[config.mk]
export PLATFORM = asap7
export DESIGN_NAME = video_effect_switch
export DESIGN_NICKNAME = d
export VERILOG_FILES = /design/src/rtl/video_effect_switch_pkg.sv /design/src/rtl/video_frame_tick.sv /design/src/rtl/video_effect_switch.sv
export SDC_FILE = /design/constraint.sdc
export NUM_CORES = 1
export LEC_CHECK = 0
export BUFFER_PORTS_ARGS = -buffer_cell BUFx4_ASAP7_75t_R
export CORE_MARGIN = 2.5
export CORE_UTILIZATION = 50
export CORNER = TC
export DETAILED_ROUTE_END_ITERATION = 8
export MAX_ROUTING_LAYER = M5
export PLACE_DENSITY_LB_ADDON = 0.2
export SLEW_MARGIN = 20
export SYNTH_ARGS = -nofsm -noshare
export SYNTH_HDL_FRONTEND = slang
export SYNTH_SLANG_ARGS = --single-unit
[constraint.sdc]
# times in ps, capacitances in fF
create_clock -name clk -period 1125 [get_ports clk]
set_input_delay 56.25 -clock clk [delete_from_list [all_inputs] [get_ports clk]]
set_output_delay 56.25 -clock clk [all_outputs]
set_load 2 [all_outputs]
[src/rtl/video_effect_switch_pkg.sv]
// Shared types, default sizing and request validation for the video effect switch.
package video_effect_switch_pkg;

  localparam int DEF_NUM_CH      = 4;
  localparam int DEF_DW          = 8;
  localparam int DEF_MUTE_FRAMES = 1;
  localparam int MAX_CH          = 32;
  localparam int FCNT_W          = 4;

  typedef enum logic [1:0] {
    ST_RUN     = 2'd0,
    ST_WAIT_VS = 2'd1,
    ST_MUTE    = 2'd2
  } state_e;

  // True when at most one request bit is set (all-zero means bypass).
  function automatic logic onehot0(input logic [MAX_CH-1:0] v);
    return ($countones(v) <= 1);
  endfunction

endpackage

[src/rtl/video_frame_tick.sv]
// Detects the rising edge of vsync as the frame boundary and counts frames.
module video_frame_tick
  import video_effect_switch_pkg::*;
(
  input  logic              clk_i,
  input  logic              rst_i,
  input  logic              vs_i,
  output logic              frame_tick_o,
  output logic [FCNT_W-1:0] frame_cnt_o
);

  logic              vs_q;
  logic [FCNT_W-1:0] cnt_q;

  assign frame_tick_o = vs_i & ~vs_q;
  assign frame_cnt_o  = cnt_q;

  always_ff @(posedge clk_i or posedge rst_i) begin
    if (rst_i) begin
      vs_q  <= 1'b0;
      cnt_q <= '0;
    end else begin
      vs_q <= vs_i;
      if (frame_tick_o) cnt_q <= cnt_q + 1'b1;
    end
  end

endmodule

[src/rtl/video_effect_switch.sv]
// Selects bypass or one effect channel, switching only at frame boundaries with
// optional muted frames, and pre-enables the target effect while waiting for vsync.
//
// state      | meaning
// RUN        | committed source streaming, no switch outstanding
// WAIT_VS    | target loaded in pending and enabled, waiting for a frame boundary
// MUTE       | new source committed, data blanked for MUTE_FRAMES boundaries
module video_effect_switch
  import video_effect_switch_pkg::*;
#(
  parameter int NUM_CH      = DEF_NUM_CH,
  parameter int DW          = DEF_DW,
  parameter int MUTE_FRAMES = DEF_MUTE_FRAMES
) (
  input  logic                   clk,
  input  logic                   reset,
  input  logic                   init_over,
  input  logic                   vs_in,
  input  logic                   hs_in,
  input  logic                   de_in,
  input  logic [3*DW-1:0]        data_in,
  input  logic [NUM_CH-1:0]      ch_vs,
  input  logic [NUM_CH-1:0]      ch_hs,
  input  logic [NUM_CH-1:0]      ch_de,
  input  logic [NUM_CH*3*DW-1:0] ch_data,
  input  logic [NUM_CH-1:0]      mode_req,
  output logic                   vs_out,
  output logic                   hs_out,
  output logic                   de_out,
  output logic [3*DW-1:0]        data_out,
  output logic [NUM_CH-1:0]      ch_en,
  output logic [NUM_CH-1:0]      mode_active,
  output logic                   switch_pending,
  output logic                   mode_err
);

  localparam int PW = 3 * DW;

  state_e            state_q, state_d;
  logic [NUM_CH-1:0] req_q;
  logic [NUM_CH-1:0] mode_q, mode_d;
  logic [NUM_CH-1:0] pend_q, pend_d;
  logic [FCNT_W-1:0] mute_end_q, mute_end_d;
  logic              err_q;
  logic [NUM_CH-1:0] ch_en_q;
  logic              sw_pend_q;
  logic              vs_out_q, hs_out_q, de_out_q;
  logic [PW-1:0]     data_out_q;

  logic              frame_tick;
  logic [FCNT_W-1:0] frame_cnt;
  logic              req_valid;
  logic              src_vs, src_hs, src_de;
  logic [PW-1:0]     src_data;

  video_frame_tick u_frame_tick (
    .clk_i        (clk),
    .rst_i        (reset),
    .vs_i         (vs_in),
    .frame_tick_o (frame_tick),
    .frame_cnt_o  (frame_cnt)
  );

  assign req_valid = onehot0(MAX_CH'(mode_req));

  // Pending is only meaningful in WAIT_VS, since an all-zero target (bypass) is valid.
  always_comb begin
    state_d    = state_q;
    mode_d     = mode_q;
    pend_d     = pend_q;
    mute_end_d = mute_end_q;
    case (state_q)
      ST_RUN: begin
        if (req_q != mode_q) begin
          pend_d  = req_q;
          state_d = ST_WAIT_VS;
        end
      end
      ST_WAIT_VS: begin
        if (req_q == mode_q) begin
          pend_d  = '0;
          state_d = ST_RUN;
        end else if (req_q != pend_q) begin
          pend_d = req_q;
        end else if (frame_tick) begin
          mode_d     = pend_q;
          pend_d     = '0;
          mute_end_d = frame_cnt + FCNT_W'(MUTE_FRAMES) + FCNT_W'(1);
          state_d    = (MUTE_FRAMES == 0) ? ST_RUN : ST_MUTE;
        end
      end
      ST_MUTE: begin
        pend_d = (req_q != mode_q) ? req_q : '0;
        if (frame_tick && (frame_cnt + FCNT_W'(1) == mute_end_q)) state_d = ST_RUN;
      end
      default: state_d = ST_RUN;
    endcase
  end

  // Source follows the next committed mode so a new frame starts cleanly on the new stream.
  always_comb begin
    src_vs   = vs_in;
    src_hs   = hs_in;
    src_de   = de_in;
    src_data = data_in;
    for (int i = 0; i < NUM_CH; i++) begin
      if (mode_d[i]) begin
        src_vs   = ch_vs[i];
        src_hs   = ch_hs[i];
        src_de   = ch_de[i];
        src_data = ch_data[i*PW +: PW];
      end
    end
  end

  always_ff @(posedge clk or posedge reset) begin
    if (reset) begin
      state_q    <= ST_RUN;
      req_q      <= '0;
      mode_q     <= '0;
      pend_q     <= '0;
      mute_end_q <= '0;
      err_q      <= 1'b0;
      ch_en_q    <= '0;
      sw_pend_q  <= 1'b0;
      vs_out_q   <= 1'b0;
      hs_out_q   <= 1'b0;
      de_out_q   <= 1'b0;
      data_out_q <= '0;
    end else begin
      req_q      <= req_valid ? mode_req : '0;
      err_q      <= err_q | ~req_valid;
      state_q    <= state_d;
      mode_q     <= mode_d;
      pend_q     <= pend_d;
      mute_end_q <= mute_end_d;
      ch_en_q    <= (state_d == ST_WAIT_VS) ? (mode_d | pend_d) : mode_d;
      sw_pend_q  <= (state_d == ST_WAIT_VS);
      if (init_over) begin
        vs_out_q   <= src_vs;
        hs_out_q   <= src_hs;
        de_out_q   <= src_de;
        data_out_q <= (state_d == ST_MUTE) ? '0 : src_data;
      end else begin
        vs_out_q   <= 1'b0;
        hs_out_q   <= 1'b0;
        de_out_q   <= 1'b0;
        data_out_q <= '0;
      end
    end
  end

  assign vs_out         = vs_out_q;
  assign hs_out         = hs_out_q;
  assign de_out         = de_out_q;
  assign data_out       = data_out_q;
  assign ch_en          = ch_en_q;
  assign mode_active    = mode_q;
  assign switch_pending = sw_pend_q;
  assign mode_err       = err_q;

endmodule

; ---- Word level (Yosys, flattened, before mapping)
; Cells that the tools add are included.
[word_totals]
ff_bits = 56
in_bits = 142
elab_cells = 77
[classes]
add_sub_neg = 5
n_lt_le_gt_ge = 1
n_eq_ne = 8
n_mux = 39
bitwise = 7
reduce_logical = 3
[op_table]
columns = op, n
row1 = 24-bit 2-to-1 mux, 6
row2 = 4-bit 2-to-1 mux, 11
row3 = 1-bit 2-to-1 mux, 15
row4 = 4-bit one-hot mux with 3 select lines, 1
row5 = 2-bit 2-to-1 mux, 5
row6 = "4-bit by 1-bit adder with 4-bit output, second input constant", 2
row7 = 4-bit equality test, 2
row8 = 4-bit != test, 2
row9 = 2-bit one-hot mux with 3 select lines, 1
row10 = 1-bit by 1-bit adder with 2-bit output, 2
row11 = "2-bit by 1-bit equality test with 1-bit output, second input constant", 2
row12 = "2-bit equality test, second input constant", 2
row13 = 1-bit NOT, 4
row14 = 4-bit OR, 1
row15 = 4-bit AND reduction, 1
row16 = 2-bit by 2-bit adder with 3-bit output, 1
row17 = "3-bit by 1-bit less-or-equal comparator with 1-bit output, second input constant", 1
row18 = 2-bit logical NOT, 1
row19 = 1-bit AND, 1
row20 = 1-bit logical AND, 1
row21 = 1-bit OR, 1

; ---- Logic depth before layout (Yosys ltp)
[logic_depth]
ltp_word = 12
mapped_depth = 12
depth_no_buf = 8

; ---- Modules after synthesis
; From an unflattened synthesis, not the netlist that was laid out.
[unflattened]
cells_unflattened = 380
hier_area_um2 = 57.285
[modules_own_cells]
columns = module, instances, cells_each, area_each_um2, seq_area_each_um2
row1 = video_effect_switch, 1, 360, 54.033, 18.954
row2 = video_frame_tick, 1, 20, 3.251, 1.895

; ---- Least setup slack after synthesis
; Ideal clock, no wire load.
[synth_timing]
path_type = flip-flop to flip-flop
start = register req_q[3]
end = register data_out_q[10], in the netlist data_out[10]
setup_ps = 19.6
arrival_ps = 346.6
required_ps = 1105.4
setup_slack_ps = 758.9
stages_incl_launch_ff = 12
period_less_slack_ps = 366.1
cell_sequence = DFFASRHQNx1 -> BUFx4f -> XOR2x2 -> OR4x1 -> OR4x1 -> BUFx6f -> AO21x2 -> INVx2 -> BUFx3 -> AO21x1 -> OA21x2 -> OA211x2
[synth_via]
elab_chain_len = 10
word_cells_on_any_way = 17
[synth_rtl]
columns = element, line
row1 = "start, declared", video_effect_switch.sv:40  ; logic [NUM_CH-1:0] req_q;
row2 = "start signal, assigned", video_effect_switch.sv:131  ; req_q <= req_valid ? mode_req : '0;
row3 = 4-bit != test, video_effect_switch.sv:83  ; end else if (req_q != pend_q) begin
row4 = 4-bit 2-to-1 mux, video_effect_switch.sv:83
row5 = 4-bit 2-to-1 mux, video_effect_switch.sv:80  ; if (req_q == mode_q) begin
row6 = 4-bit 2-to-1 mux, video_effect_switch.sv:72  ; case (state_q)
row7 = 24-bit 2-to-1 mux (4 in series), video_effect_switch.sv:107  ; if (mode_d[i]) begin
row8 = 24-bit 2-to-1 mux (*), video_effect_switch.sv:143  ; data_out_q <= (state_d == ST_MUTE) ? '0 : src_data;
row9 = 24-bit 2-to-1 mux (*), video_effect_switch.sv:139  ; if (init_over) begin
row10 = "end signal, assigned", video_effect_switch.sv:143
row11 = "end, declared", video_effect_switch.sv:48  ; logic [PW-1:0] data_out_q;
; Mark *: on every way between the ends. The rest lies on a longest branch, timed or not.
; A chain may end at the register's enable or synchronous reset.

; ---- Worst setup path after layout
[layout_timing]
start = register mode_q[3], in the netlist mode_active[3]
end = register data_out_q[22], in the netlist data_out[22]
[layout_via]
elab_chain_len = 9
word_cells_on_any_way = 16
[layout_rtl]
columns = element, line
row1 = "start, declared", video_effect_switch.sv:41  ; logic [NUM_CH-1:0] mode_q, mode_d;
row2 = "start signal, assigned", video_effect_switch.sv:134  ; mode_q <= mode_d;
row3 = 4-bit equality test, video_effect_switch.sv:80
row4 = 4-bit 2-to-1 mux, video_effect_switch.sv:80
row5 = 4-bit 2-to-1 mux, video_effect_switch.sv:72
row6 = 24-bit 2-to-1 mux (4 in series), video_effect_switch.sv:107
row7 = 24-bit 2-to-1 mux (*), video_effect_switch.sv:143
row8 = 24-bit 2-to-1 mux (*), video_effect_switch.sv:139
; Marks and branches as above.

==> impl_metrics.env <==
export IMPL_initial_core_util_pct=52.0
export IMPL_area_growth_pct=37.2
export IMPL_mostFrequentLayoutCells="BUFx4, INVx1, OA21x2"
export IMPL_post_drt_wl_per_cell_um=2.33
export IMPL_leakage_nw=60.4
export IMPL_cp_max_fo=29
export IMPL_finalCritPeriodShare_pct=51.2
export IMPL_nets=793
export IMPL_tightest_slew_ps=216
export IMPL_ant_nets=0
export IMPL_clockRootBuffer="BUFx2"
export IMPL_clk_pin_slew_ps=51
export IMPL_fmax_mhz=1740
export IMPL_ir_drop_mv=2.43
export IMPL_power_per_cell_area_nw_per_um2=5280
export IMPL_io_pins=179
export IMPL_rr_endpoint="data_out[22]"
export IMPL_crit_top_cell="AO21x1"
export IMPL_clock_sinks=55
export IMPL_first_pass_iters=4
export IMPL_power_switching_mw=0.160
export IMPL_globalRoute_totalOverflow=0
export IMPL_dpl_cell_area_um2=75.5
export IMPL_clockBufferDepth=2
export IMPL_cts_tree="built"
export IMPL_layout_commonest_cell="BUFx4"
export IMPL_drtIter0Drc=116
export IMPL_remaining_drc_errors=0
export IMPL_grt_usage_pct=10.5
export IMPL_grt_max_degree=56
export IMPL_crit_chain="XNOR2x2 > AND4x1 > OR4x1 > AO21x1 > INVx2 > AO21x1 > OA211x2"
export IMPL_setup_tns_final_ps=0
export IMPL_hp_class="in -> async"
export IMPL_ys_seq_area_share_pct=36.9
export IMPL_reg2reg_setup_slack_ps=549
export IMPL_core_um2=109
export IMPL_rows=38
export IMPL_worstPathRequired_ps=1170
export IMPL_vias_per_cell=6.51
export IMPL_endpoint_kind="flop"
export IMPL_cpPeakStageDelay_ps=150
export IMPL_crit_slowest_cell="DFFASRHQNx1"
export IMPL_final_core_util_pct=71.3
export IMPL_ys_types=31
export IMPL_yosys_warnings=1
export IMPL_syn_area_um2=56.5
export IMPL_fin_area_um2=77.4
export IMPL_r2r_start="mode_active[3]"
export IMPL_grt_pass1_vias=4412
export IMPL_relSlewSlack_pct=32.6
export IMPL_syn_avg_cell_area_um2=0.128
export IMPL_cp_buffers_inverters=1
export IMPL_start_kind="flop"
export IMPL_slew_violations=0
export IMPL_critPathKind="reg -> reg"
export IMPL_via_count=4737
export IMPL_antennaDiodeCount=0
export IMPL_cts_resized=0
export IMPL_drt_total_wl_um=1700
export IMPL_p_seq_share_pct=25.5
export IMPL_post_cts_setup_buffer_count=0
export IMPL_design_power_total_mw=0.409
export IMPL_ys_ff_latch=55
export IMPL_setup_viol=0
export IMPL_reg2reg_depth=7
export IMPL_status="completed"
export IMPL_switching_share_pct=39.2
export IMPL_p_int_mw=0.248
export IMPL_io_buffers=178
export IMPL_grt_pass1_wl_um=2470
export IMPL_finClkSkew_ps=8.33
export IMPL_place_hpwl_um=1380
export IMPL_numCtsBuffers=5
export IMPL_min_period_ps=576
export IMPL_fp_dieH_um=15.6
export IMPL_rsz0062_at_grt="false"
export IMPL_power_frac_clock_pct=6.9
export IMPL_hold_violations=0
export IMPL_clk_latency_ps=63
export IMPL_synth_cells=440
export IMPL_layout_drive_gt1_share_pct=53.2
export IMPL_dieWidth_um=15.6
export IMPL_crit_family="compound AO/OA/AOI/OAI gates"
export IMPL_gp_congestion=0.610
export IMPL_arrival_ps=621
export IMPL_p_comb_share_pct=67.7
export IMPL_dieArea_um2=244
export IMPL_h_tree_depth=2
export IMPL_cap_violations=0
state kept, by name, indices dropped and copies added, names as in the netlist:
register                  cells
u_frame_tick.frame_cnt_o      4
u_frame_tick.vs_q             1
pend_q                        4
data_out                     24
req_q                         4
mode_err                      1
hs_out                        1
ch_en                         4
mode_active                   4
switch_pending                1
vs_out                        1
de_out                        1
state_q                       1
mute_end_q                    4
layer usage:
metal | GRT usage (%) | vias up | routed length (µm)
M1 | - | 1805 | -
M2 | 16.1 | 2441 | 547
M3 | 14.8 | 378 | 711
M4 | 4.52 | 113 | 270
M5 | 4.41 | 0 | 167
M6 | - | 0 | 0
M7 | - | - | 0
cells in the mapped netlist (all sizes together):
cell type,number,area share (%)
OR2,26,4.0
BUF,33,6.7
AND5,3,0.62
AO221,1,0.26
NAND3,2,0.57
INV,73,5.7
MAJ,1,0.23
OA211,25,5.2
OAI21,2,0.41
AO21,65,10
AOI21,1,0.21
DFFASRHQN,55,37
NOR2,33,5.1
OA22,1,0.26
NAND2,6,0.93
XOR2,13,3.7
TIEHI,1,0.077
XNOR2,11,3.1
OR3,5,0.77
AND2,7,1.1
AND4,3,0.54
OR4,3,0.54
OA21,65,12
AND3,1,0.15
OAI22,4,1.0
kinds of logic (layout without fill, tap and decap cells):
group	after synthesis	after routing	share of synthesized area (%)
AOI/OAI and AO/OA	164	164	29.2
buffers and inverters	106	264	12.4
and+or+nand+nor	89	89	14.4
DFF	55	55	36.9
xor gates and xnor gates	24	24	6.82
adders and majority gates	1	1	0.232
other	1	55	0.0775
cell type report:
type | count | area, µm²
fillers | 596 | 31.1
multi-input cells | 278 | 28.6
flip-flops and latches | 55 | 20.8
repair buffers | 183 | 19.4
inverters | 73 | 3.25
tie cells | 55 | 2.41
well taps | 76 | 2.22
clock buffers | 6 | 0.539
clock inverters | 2 | 0.190
how the worst max path moves through the flow:
stage	from	end	slack [ps]	depth (start not counted)
floorplan	req_q[3]	data_out[10]	759	11
global placement	mode_active[3]	data_out[21]	571	7
detailed placement	mode_active[3]	data_out[8]	564	7
CTS	mode_active[3]	data_out[8]	557	7
global route	mode_active[3]	data_out[22]	530	7
finish	mode_active[3]	data_out[22]	549	7
per-stage QoR:
step                      setup slack [ps]  hold WS [ps]  std cells
final                                  549          3.73        728
after global routing                   530         0.957        728
after CTS                              557          9.77        724
after detailed placement               564          56.5        715
after global placement                 571          56.1        715
after floorplan                        759          45.9        494
power by group through the flow:
| stage | Sequential, mW | Clock (mW) | Combinational (mW) |
|---|---|---|---|
| 4_1_cts | 0.104 | 0.0284 | 0.271 |
| 6_report | 0.104 | 0.0281 | 0.277 |
| 3_5_place_dp | 0.106 | 0 | 0.270 |
| 2_1_floorplan | 0.0967 | 0 | 0.245 |
| 5_1_grt | 0.106 | 0.0297 | 0.289 |
| 3_3_place_gp | 0.106 | 0 | 0.267 |
what timing repair did:
item / CTS / global route
hold buffers: 1 / 0
endpoints found under the setup margin: 0 / 0
endpoints found under the hold margin: 1 / 0
Power figures use the tool's default switching activity.
